$ cat config.mk
export PLATFORM = ihp-sg13g2
export DESIGN_NAME = ks_pipe_adder
export DESIGN_NICKNAME = d
export VERILOG_FILES = /design/src/rtl/ks_pipe_adder.sv
export SDC_FILE = /design/constraint.sdc
export NUM_CORES = 1
export LEC_CHECK = 0
export BUFFER_PORTS_ARGS = -buffer_cell sg13g2_buf_2
export CAP_MARGIN = 20
export CORE_MARGIN = 25
export CORE_UTILIZATION = 60
export CTS_CLUSTER_DIAMETER = 80
export DETAILED_ROUTE_END_ITERATION = 8
export GPL_TIMING_DRIVEN = 0
export HOLD_SLACK_MARGIN = 0.02
export PLACE_DENSITY = 0.79
export SYNTH_ARGS = -nofsm -noshare
export SYNTH_HDL_FRONTEND = slang
export SYNTH_SLANG_ARGS = --single-unit
$ cat constraint.sdc
create_clock -name clk -period 14.8 [get_ports clk]
set_input_delay 2.96 -clock clk [delete_from_list [all_inputs] [get_ports clk]]
set_output_delay 2.96 -clock clk [all_outputs]
set_load 0.02 [all_outputs]
$ cat src/rtl/ks_pipe_adder.sv
`default_nettype none
// ============================================================================
// Module   : ks_pipe_adder
// Brief    : Pipelined Kogge-Stone adder/subtractor, one prefix level per stage,
//            valid/ready handshake with whole-pipe stall, cout/ovf/zero flags.
// Revision : 1.0 - initial release
// ============================================================================
module ks_pipe_adder #(
    parameter int WIDTH = 32,
    parameter int LL    = 5
) (
    input  logic             clk,
    input  logic             rst,
    input  logic             in_valid,
    output logic             in_ready,
    input  logic [WIDTH-1:0] a,
    input  logic [WIDTH-1:0] b,
    input  logic             cin,
    input  logic             sub,
    output logic             out_valid,
    input  logic             out_ready,
    output logic [WIDTH-1:0] sum,
    output logic             cout,
    output logic             ovf,
    output logic             zero
);

    localparam int c_msb = WIDTH - 1;

    if (WIDTH < 2 || (1 << LL) < WIDTH) begin : g_param_chk
        $error("ks_pipe_adder: need WIDTH >= 2 and 2**LL >= WIDTH");
    end

    logic             w_advance;
    logic [WIDTH-1:0] w_beff;
    logic [WIDTH-1:0] w_p0s;
    logic [WIDTH-1:0] w_g0;
    logic             w_c0;
    logic [WIDTH-1:0] w_gn [1:LL];
    logic [WIDTH-1:0] w_pn [1:LL];
    logic [WIDTH-1:0] w_sum;
    logic             w_ovf;

    logic [LL:0]      r_v;
    logic [LL:0]      r_c0;
    logic [LL:0]      r_amsb;
    logic [LL:0]      r_bmsb;
    logic [WIDTH-1:0] r_g  [0:LL];
    logic [WIDTH-1:0] r_p  [0:LL-1];
    logic [WIDTH-1:0] r_p0 [0:LL];

    logic             r_out_valid;
    logic [WIDTH-1:0] r_sum;
    logic             r_cout;
    logic             r_ovf;
    logic             r_zero;

    assign w_advance = !r_out_valid || out_ready;
    assign in_ready  = w_advance;

    // Carry-in enters as a generate at bit -1, folded into G[0].
    always_comb begin
        w_beff   = sub ? ~b : b;
        w_c0     = sub | cin;
        w_p0s    = a ^ w_beff;
        w_g0     = a & w_beff;
        w_g0[0]  = w_g0[0] | (w_p0s[0] & w_c0);
    end

    always_comb begin
        for (int i = 1; i <= LL; i++) begin
            w_gn[i] = r_g[i-1];
            w_pn[i] = (i < LL) ? r_p[i-1] : '0;
            for (int j = (1 << (i-1)); j < WIDTH; j++) begin
                w_gn[i][j] = r_g[i-1][j] | (r_p[i-1][j] & r_g[i-1][j - (1 << (i-1))]);
            end
        end
        for (int i = 1; i < LL; i++) begin
            for (int j = (1 << (i-1)); j < WIDTH; j++) begin
                w_pn[i][j] = r_p[i-1][j] & r_p[i-1][j - (1 << (i-1))];
            end
        end
    end

    always_comb begin
        w_sum = r_p0[LL] ^ {r_g[LL][WIDTH-2:0], r_c0[LL]};
        w_ovf = (r_amsb[LL] == r_bmsb[LL]) && (w_sum[c_msb] != r_amsb[LL]);
    end

    // Every register, including empty stages, moves only on advance.
    always_ff @(posedge clk or posedge rst) begin
        if (rst) begin
            r_v         <= '0;
            r_c0        <= '0;
            r_amsb      <= '0;
            r_bmsb      <= '0;
            for (int i = 0; i <= LL; i++) begin
                r_g[i]  <= '0;
                r_p0[i] <= '0;
            end
            for (int i = 0; i < LL; i++) begin
                r_p[i]  <= '0;
            end
            r_out_valid <= 1'b0;
            r_sum       <= '0;
            r_cout      <= 1'b0;
            r_ovf       <= 1'b0;
            r_zero      <= 1'b0;
        end else if (w_advance) begin
            r_v     <= {r_v[LL-1:0], in_valid};
            r_c0    <= {r_c0[LL-1:0], w_c0};
            r_amsb  <= {r_amsb[LL-1:0], a[c_msb]};
            r_bmsb  <= {r_bmsb[LL-1:0], w_beff[c_msb]};
            r_g[0]  <= w_g0;
            r_p[0]  <= w_p0s;
            r_p0[0] <= w_p0s;
            for (int i = 1; i <= LL; i++) begin
                r_g[i]  <= w_gn[i];
                r_p0[i] <= r_p0[i-1];
            end
            for (int i = 1; i < LL; i++) begin
                r_p[i]  <= w_pn[i];
            end
            r_out_valid <= r_v[LL];
            r_sum       <= w_sum;
            r_cout      <= r_g[LL][c_msb];
            r_ovf       <= w_ovf;
            r_zero      <= (w_sum == '0);
        end
    end

    assign out_valid = r_out_valid;
    assign sum       = r_sum;
    assign cout      = r_cout;
    assign ovf       = r_ovf;
    assign zero      = r_zero;

endmodule
`default_nettype wire

==> results of run 1 <==
worst register-to-register path, stage by stage (launching register included):
cell	delay (ns)
dfrbpq_1	0.17
nor2b_2	0.09
buf_8	0.09
inv_2	0.05
buf_8	0.08
buf_1	0.29
buf_8	0.16
buf_1	0.33
buf_4	0.24
buf_1	0.36
mux2_1	0.26
layout by cell type (no fill, tap or decap), drive strengths merged:
cell type    n
nand2b       2
and2         1
a221oi       1
inv        134
a21o         1
xnor2       65
xor2        31
nor4         1
a21oi      195
nand3      130
nor2b        1
mux2       214
nand2      133
nand4        7
nor3         2
o21ai      263
buf        523
dfrbpq     542
nor2        67
layer usage:
metal | vias up | global-route usage, %
Metal3 | 764 | 17.8
Metal4 | 8 | 1.56
Metal5 | - | 0
Metal2 | 7721 | 28.5
Metal1 | 7752 | -
worst max path at each step:
stage | startpoint | end | slack, ns
final | out_ready | in_ready | 7.51
after global routing | out_ready | in_ready | 7.44
after CTS | out_ready | in_ready | 7.53
after detailed placement | out_ready | in_ready | 7.55
after global placement | rst | r_v[2] | -0.50
after floorplan | rst | cout | 2.53
registers in the layout, summed over array words and instances (netlist names):
name,cells
out_valid,1
sum,32
r_c0,6
ovf,1
cout,1
r_v,6
r_p,102
r_p0,188
r_amsb,6
zero,1
r_bmsb,6
r_g,192
power by group through the flow:
stage | clock, mW | sequential [mW] | combinational [mW]
after floorplan | 0 | 3.09 | 0.631
after global placement | 0 | 3.23 | 0.857
after detailed placement | 0 | 3.14 | 0.936
after CTS | 1.39 | 3.13 | 0.953
after global routing | 1.44 | 3.19 | 1.05
final | 1.39 | 3.14 | 0.962
cells by family (layout without fill, tap and decap cells):
| group | after synthesis | in the layout | share of synthesized area (%) |
|---|---|---|---|
| flip-flops | 542 | 542 | 64.9 |
| AO/OA/AOI/OAI | 460 | 460 | 10.2 |
| AND/OR/NAND/NOR | 344 | 344 | 6.81 |
| buffers and inverters | 265 | 657 | 5.13 |
| multiplexers | 214 | 214 | 9.50 |
| XOR/XNOR | 96 | 96 | 3.41 |
final cells by class:
type	instances	area [um^2]	share of cell area, %
clock inverter	1	7.26	0.0152
sequential	542	26600	55.8
multi-input combinational	1114	12200	25.7
timing repair buffer	294	2320	4.88
buffer	132	1370	2.89
inverter	133	726	1.52
clock buffer	97	4380	9.20
==> results.cfg, run 1 <==
[setup_path]
crit_arrival_ns = 4.33
rrSetupSlack_ns = 12.55
worstReg2RegStart = out_valid
cp.required_ns = 11.84
start_kind = input port
path_class = in -> out
cp_max_fo = 8
cp_top_family = buffers and inverters
slowest_delay_ns = 0.29
crit_top_cell = buf_2
r2r-end = r_p0[1]
endpoint_kind = output port
path_cells = buf_2 > nor2b_2 > buf_8 > inv_2 > buf_8 > buf_1 > buf_4 > buf_2 > buf_1 > buf_2
rr_worst_depth = 10
crit_slowest_cell = buf_1
cp.buffers_inverters = 9
critical_path_depth = 10

[clock_network]
ctsRootBufferMaster = buf_8
clockBufferDepth = 3
insertion_delay_ns = 0.41
post_cts_resized = 0
cts.sinks = 542
cts_setup_buffers = 0
htreeDepth = 4
cts_buffers = 85
cts_hold_buf = 0
clkTransAtPathRegs_ns = 0.02
cts_tree = built

[pwr]
comb_power_share_pct = 17.5
p_sw_share_pct = 23.4
power_mw = 5.49
power_per_cell_area_mw_per_mm2 = 115
p_int_mw = 4.20
clock_power_share_pct = 25.3
p_leak_nw = 1630
power_frac_seq_pct = 57.1
power_switching_mw = 1.28
vdd_drop_max_uv = 2240

[sta]
drv_slew = 0
max_slew_margin_pct = 83.3
rsz0062_at_grt = no
post-route-period-util_pct = 49.3
hold_slack_ns = 0.281
fin_skew_ns = 0.00976
hold_viol_final = 0
min_period_ns = 7.29
fin_ws_ns = 7.51
finalSetupTns_ns = 0
worstMarginPinSlew_ns = 0.419
fmax_mhz = 137
setup_viol_count_final = 0
drv_fanout = 1

[detailed_routing]
dr_wl_metal3_um = 37800
ant_nets = 0
detail_route.wl_per_cell_um = 37.9
drtIter0Drc = 1175
wirelength_um = 87700
maxUsedRoutingLayer = Metal5
metal2_length_um = 42700
drc = 0
viasPerCell = 7.02
vias = 16200
drt_pass1_iterations = 5
wl_metal4_um = 7150

[global_route]
gr-total-overflow = 0
grt_max_degree = 17
grt_pass1_vias = 16500
grt_usage_pct = 11.7
antenna_found_initial = 0
grt_pass1_wl_um = 130000

[synthesis]
netlist_instances = 1921
synth_top_area_cell = dfrbpq_1
yosysTopAreaCellShare_pct = 64.9
synth_area_mm2 = 0.0409
ys_seq_elements = 542
synth.distinct_cells = 24
seq_area_frac_synth_pct = 64.9
synthTopCellsByCount = 542 x dfrbpq_1, 263 x o21ai_1, 213 x mux2_1
avgSynthCellArea_um2 = 21.3
synth_area_leaders = dfrbpq_1 65%, mux2_1 9.4%, o21ai_1 5.8%, a21oi_1 4.3%, nand3_1 2.9%
yosys_warnings = 1
syn_nets = 1991
yosysMostFrequentCell = dfrbpq_1
synth-main-ff-cell = dfrbpq_1

[flow_run]
cap_violations = 0

[placement]
pre_cts_ws_ns = 7.55
place_area_mm2 = 0.0432
hpwl_um = 67600
io_buffers = 104
gp_congestion = 0.541
place_inst = 2215

[floorplan]
die_y_um = 311
start_util_pct = 61.0
io_pins = 107
num_rows = 68
core-area_mm2 = 0.0670
die_w_um = 311
fp.dieArea_mm2 = 0.0968
tap_cells = 0

[finish]
layout-drive-gt1-share_pct = 13.2
stdcell_area_mm2 = 0.0476
fin_cells = 2313
final_core_util_pct = 71.1
nFillCells = 2605
fin_nets = 2372
n_antenna_cell = 0
syn2layout_area_growth_pct = 16.4

[outcome]
status = finished, violations left
violations = max-fanout violations

[min_path]
whs_path_depth = 2
hold_path_end = r_g[62]
hold_class = reg -> reg
hp-start = r_g[62]
(Power assumes the default switching activity.)
==> run 2, diff against run 1 <==
- CORE_UTILIZATION: 60 -> 54
- PLACE_DENSITY: 0.79 -> 0.75
- clock period: 14.8 -> 6.2 ns (I/O delays scaled with it)
==> results.cfg, run 2 (same netlist as run 1, synthesis figures left out) <==
[clock_network]
cts.sinks = 542
cts_tree = built
post_cts_resized = 0
cts_hold_buf = 0
clockBufferDepth = 3
clkTransAtPathRegs_ns = 0.02
ctsRootBufferMaster = buf_8
insertion_delay_ns = 0.42
cts_buffers = 85
htreeDepth = 4
cts_setup_buffers = 0

[detailed_routing]
drtIter0Drc = 1193
vias = 16000
detail_route.wl_per_cell_um = 38.3
ant_nets = 0
wirelength_um = 88300
drt_pass1_iterations = 5
drc = 0
viasPerCell = 6.91

[outcome]
violations = max-fanout violations
status = finished, violations left

[setup_path]
path_class = in -> out
cp_top_family = buffers and inverters
cp.required_ns = 4.96
crit_slowest_cell = buf_1
start_kind = input port
slowest_delay_ns = 0.29
r2r-end = r_g[37]
cp.buffers_inverters = 9
cp_max_fo = 8
rrSetupSlack_ns = 3.89
crit_arrival_ns = 2.58
rr_worst_depth = 10
path_cells = buf_2 > nor2b_2 > buf_8 > inv_2 > buf_8 > buf_1 > buf_4 > buf_2 > buf_1 > buf_2
crit_top_cell = buf_2
worstReg2RegStart = out_valid
endpoint_kind = output port

[finish]
final_cell_mix = 542 x dfrbpq_1, 263 x o21ai_1, 219 x buf_1
layout-drive-gt1-share_pct = 13.3
final_common_cell = dfrbpq_1
fin_nets = 2368
top_register = r_g
syn2layout_area_growth_pct = 16.3
largest_reg_flops = 192
n_antenna_cell = 0
reg.largest.list = r_g (192), r_p0 (188), r_p (102)

[global_route]
grt_usage_pct = 10.7
antenna_found_initial = 0
grt_max_degree = 17
grt_pass1_wl_um = 130000
gr-total-overflow = 0
grt_pass1_vias = 16600

[floorplan]
fp.dieArea_mm2 = 0.106
tap_cells = 0
start_util_pct = 54.7
die_w_um = 325
core-area_mm2 = 0.0747
num_rows = 72
die_y_um = 325
io_pins = 107

[pwr]
power_mw = 13.1
vdd_drop_max_uv = 5220
power_per_cell_area_mw_per_mm2 = 276
p_leak_nw = 2100

[sta]
finalSetupTns_ns = 0
max_slew_margin_pct = 78.9
fin_skew_ns = 0.0170
fmax_mhz = 261
min_period_ns = 3.82
rsz0062_at_grt = no
setup_viol_count_final = 0
worstMarginPinSlew_ns = 0.530
drv_slew = 0
hold_viol_final = 0
post-route-period-util_pct = 61.7
drv_fanout = 1

[min_path]
hold_path_end = r_g[50]
hold_class = reg -> reg
hp-start = r_g[50]
whs_path_depth = 2

[flow_run]
cap_violations = 0

[placement]
io_buffers = 104
hpwl_um = 68500
gp_congestion = 0.533
==> run 2: final cells by class <==
class	instances	area, um^2
inverters	133	728
clock buffers	97	4380
repair buffers	290	2290
multi-input cells	1114	12200
plain buffers	132	1370
clock inverters	1	7.26
flip-flops and latches	542	26600
fillers	3302	27100
==> run 2: per-stage QoR <==
| stage | area [um^2] | utilization [%] | setup slack [ns] | hold slack, ns | cells |
|---|---|---|---|---|---|
| after floorplan | 40900 | - | 0.177 | 0.262 | 1921 |
| after global placement | 41800 | 56.0 | -1.63 | 0.272 | 2025 |
| after detailed placement | 43200 | 57.8 | 2.39 | 0.276 | 2211 |
| after CTS | 47600 | 63.7 | 2.37 | 0.282 | 2309 |
| after global routing | 47600 | 63.7 | 2.29 | 0.266 | 2309 |
| final | 47600 | 63.7 | 2.38 | 0.282 | 2309 |
==> run 2: tightest hold or removal path: stages (launching register included) <==
cell,delay (ns)
dfrbpq_1,0.17
nand2_1,0.03
o21ai_1,0.04
==> run 2: power by group <==
group	switching (mW)	internal, mW
clock	1.07	2.26
sequential	0.757	6.72
combinational	1.26	1.06
==> run 2: per-layer routing <==
layer	up-vias	GRT usage, %	wire [um]
Metal5	-	0	26
Metal4	7	0.646	4520
Metal3	557	16.6	38700
Metal2	7631	26.5	45100
Metal1	7765	-	-
==> run 2: worst max-delay path by stage <==
stage                    from         to  slack, ns  cells past startpoint
floorplan                 rst       cout       0.18                      1
global placement          rst  r_amsb[5]      -1.63                      2
detailed placement  out_ready   in_ready       2.39                     10
CTS                 out_ready   in_ready       2.37                     10
global route        out_ready   in_ready       2.29                     10
finish              out_ready   in_ready       2.38                     10
==> run 3, diff against run 2 <==
- clock period: 6.2 -> 3.4 ns (I/O delays scaled with it)
==> results.cfg, run 3 (same netlist as run 1, synthesis figures left out) <==
[setup_path]
crit_top_cell = buf_2
path_cells = buf_2 > nor2b_2 > buf_8 > inv_2 > buf_8 > buf_1 > buf_4 > buf_2 > buf_1 > buf_2
crit_arrival_ns = 2.04
endpoint_kind = output port
start_kind = input port
cp_max_fo = 8
cp.required_ns = 2.72
path_class = in -> out
slowest_delay_ns = 0.29
crit_slowest_cell = buf_1

[detailed_routing]
ant_nets = 0
viasPerCell = 6.94
wl_metal4_um = 5030
detail_route.wl_per_cell_um = 38.3
drc = 0
drt_pass1_iterations = 5
metal2_length_um = 44900
wirelength_um = 88500
drtIter0Drc = 1241
dr_wl_metal3_um = 38500
vias = 16000

[sta]
drv_slew = 0
setup_viol_count_final = 0
fmax_mhz = 368
max_slew_margin_pct = 83.1
rsz0062_at_grt = no
drv_fanout = 1
worstMarginPinSlew_ns = 0.423
hold_viol_final = 0
min_period_ns = 2.72
fin_skew_ns = 0.00737
hold_slack_ns = 0.284
post-route-period-util_pct = 79.9

[floorplan]
die_y_um = 325
start_util_pct = 54.7
core-area_mm2 = 0.0747
die_w_um = 325
tap_cells = 0
num_rows = 72
io_pins = 107
fp.dieArea_mm2 = 0.106

[finish]
fin_nets = 2369
final_cell_mix = 542 x dfrbpq_1, 263 x o21ai_1, 220 x buf_1
top_register = r_g
layout-drive-gt1-share_pct = 13.2
syn2layout_area_growth_pct = 16.4
final_common_cell = dfrbpq_1
final_core_util_pct = 63.7
seq_area_mm2 = 0.0266
reg.largest.list = r_g (192), r_p0 (188), r_p (102)
n_antenna_cell = 0
largest_reg_flops = 192
multi_input_area_mm2 = 0.0122
nFillCells = 3311
fin_cells = 2311

[pwr]
power_per_cell_area_mw_per_mm2 = 503
power_switching_mw = 5.63
comb_power_share_pct = 17.7
clock_power_share_pct = 25.4
p_leak_nw = 2100
vdd_drop_max_uv = 9580
p_int_mw = 18.3
p_sw_share_pct = 23.5
power_frac_seq_pct = 56.9

[clock_network]
insertion_delay_ns = 0.41
cts.sinks = 542
post_cts_resized = 0
cts_hold_buf = 0
ctsRootBufferMaster = buf_8
clkTransAtPathRegs_ns = 0.02
cts_tree = built
clockBufferDepth = 3
htreeDepth = 4
cts_setup_buffers = 0
cts_buffers = 85

[global_route]
grt_max_degree = 17
gr-total-overflow = 0
grt_usage_pct = 10.7
antenna_found_initial = 0
grt_pass1_wl_um = 131000
grt_pass1_vias = 16700

[outcome]
violations = max-fanout violations
status = finished, violations left

[placement]
place_inst = 2212
gp_congestion = 0.529
io_buffers = 104
hpwl_um = 69000

[flow_run]
cap_violations = 0

[min_path]
hold_class = reg -> reg
run 3: area by class of cell:
| cell class | instances | share of cell area [%] |
|---|---|---|
| Sequential cell | 542 | 55.8 |
| Multi-Input combinational cell | 1114 | 25.7 |
| Clock buffer | 97 | 9.20 |
| Timing Repair Buffer | 291 | 4.83 |
| Buffer | 132 | 2.89 |
| Inverter | 133 | 1.54 |
| Clock inverter | 2 | 0.0229 |
run 3: critical path, delay by kind of cell:
family | cells | cell delay (ns)
and+or+nand+nor | 1 | 0.03
buffers and inverters | 9 | 1.31
run 3: worst paths after layout:
path,from,end,slack [ns],cells past startpoint
min reg2reg,r_g[56],r_g[56],0.28,2
min in group asynchronous,rst,r_p0[142],0.88,4
max,out_ready,in_ready,0.68,10
max reg2reg,out_valid,r_g[37],1.19,10
max in group asynchronous,rst,r_p0[102],1.51,8
min,r_g[56],r_g[56],0.28,2
run 3: metal layers:
layer / global-route usage, % / part of all wire, %
Metal5: 0 / 0.062
Metal4: 0.503 / 5.7
Metal3: 16.6 / 44
Metal2: 26.9 / 51
run 3: metrics by stage:
step | power, mW | TNS [ns] | area (um^2) | setup WS, ns
after floorplan | 15.9 | 0 | 40900 | 0.190
after global placement | 17.5 | -357.17 | 41800 | -0.960
after detailed placement | 17.8 | 0 | 43200 | 0.702
after CTS | 23.9 | 0 | 47600 | 0.693
after global routing | 24.7 | 0 | 47600 | 0.631
final | 23.9 | 0 | 47600 | 0.684
run 3: power groups by stage:
stage | clock [mW] | sequential [mW] | combinational [mW]
4_1_cts | 6.06 | 13.6 | 4.22
5_1_grt | 6.29 | 13.8 | 4.63
3_5_place_dp | 0 | 13.6 | 4.16
6_report | 6.08 | 13.6 | 4.24
2_1_floorplan | 0 | 13.2 | 2.75
3_3_place_gp | 0 | 13.7 | 3.81
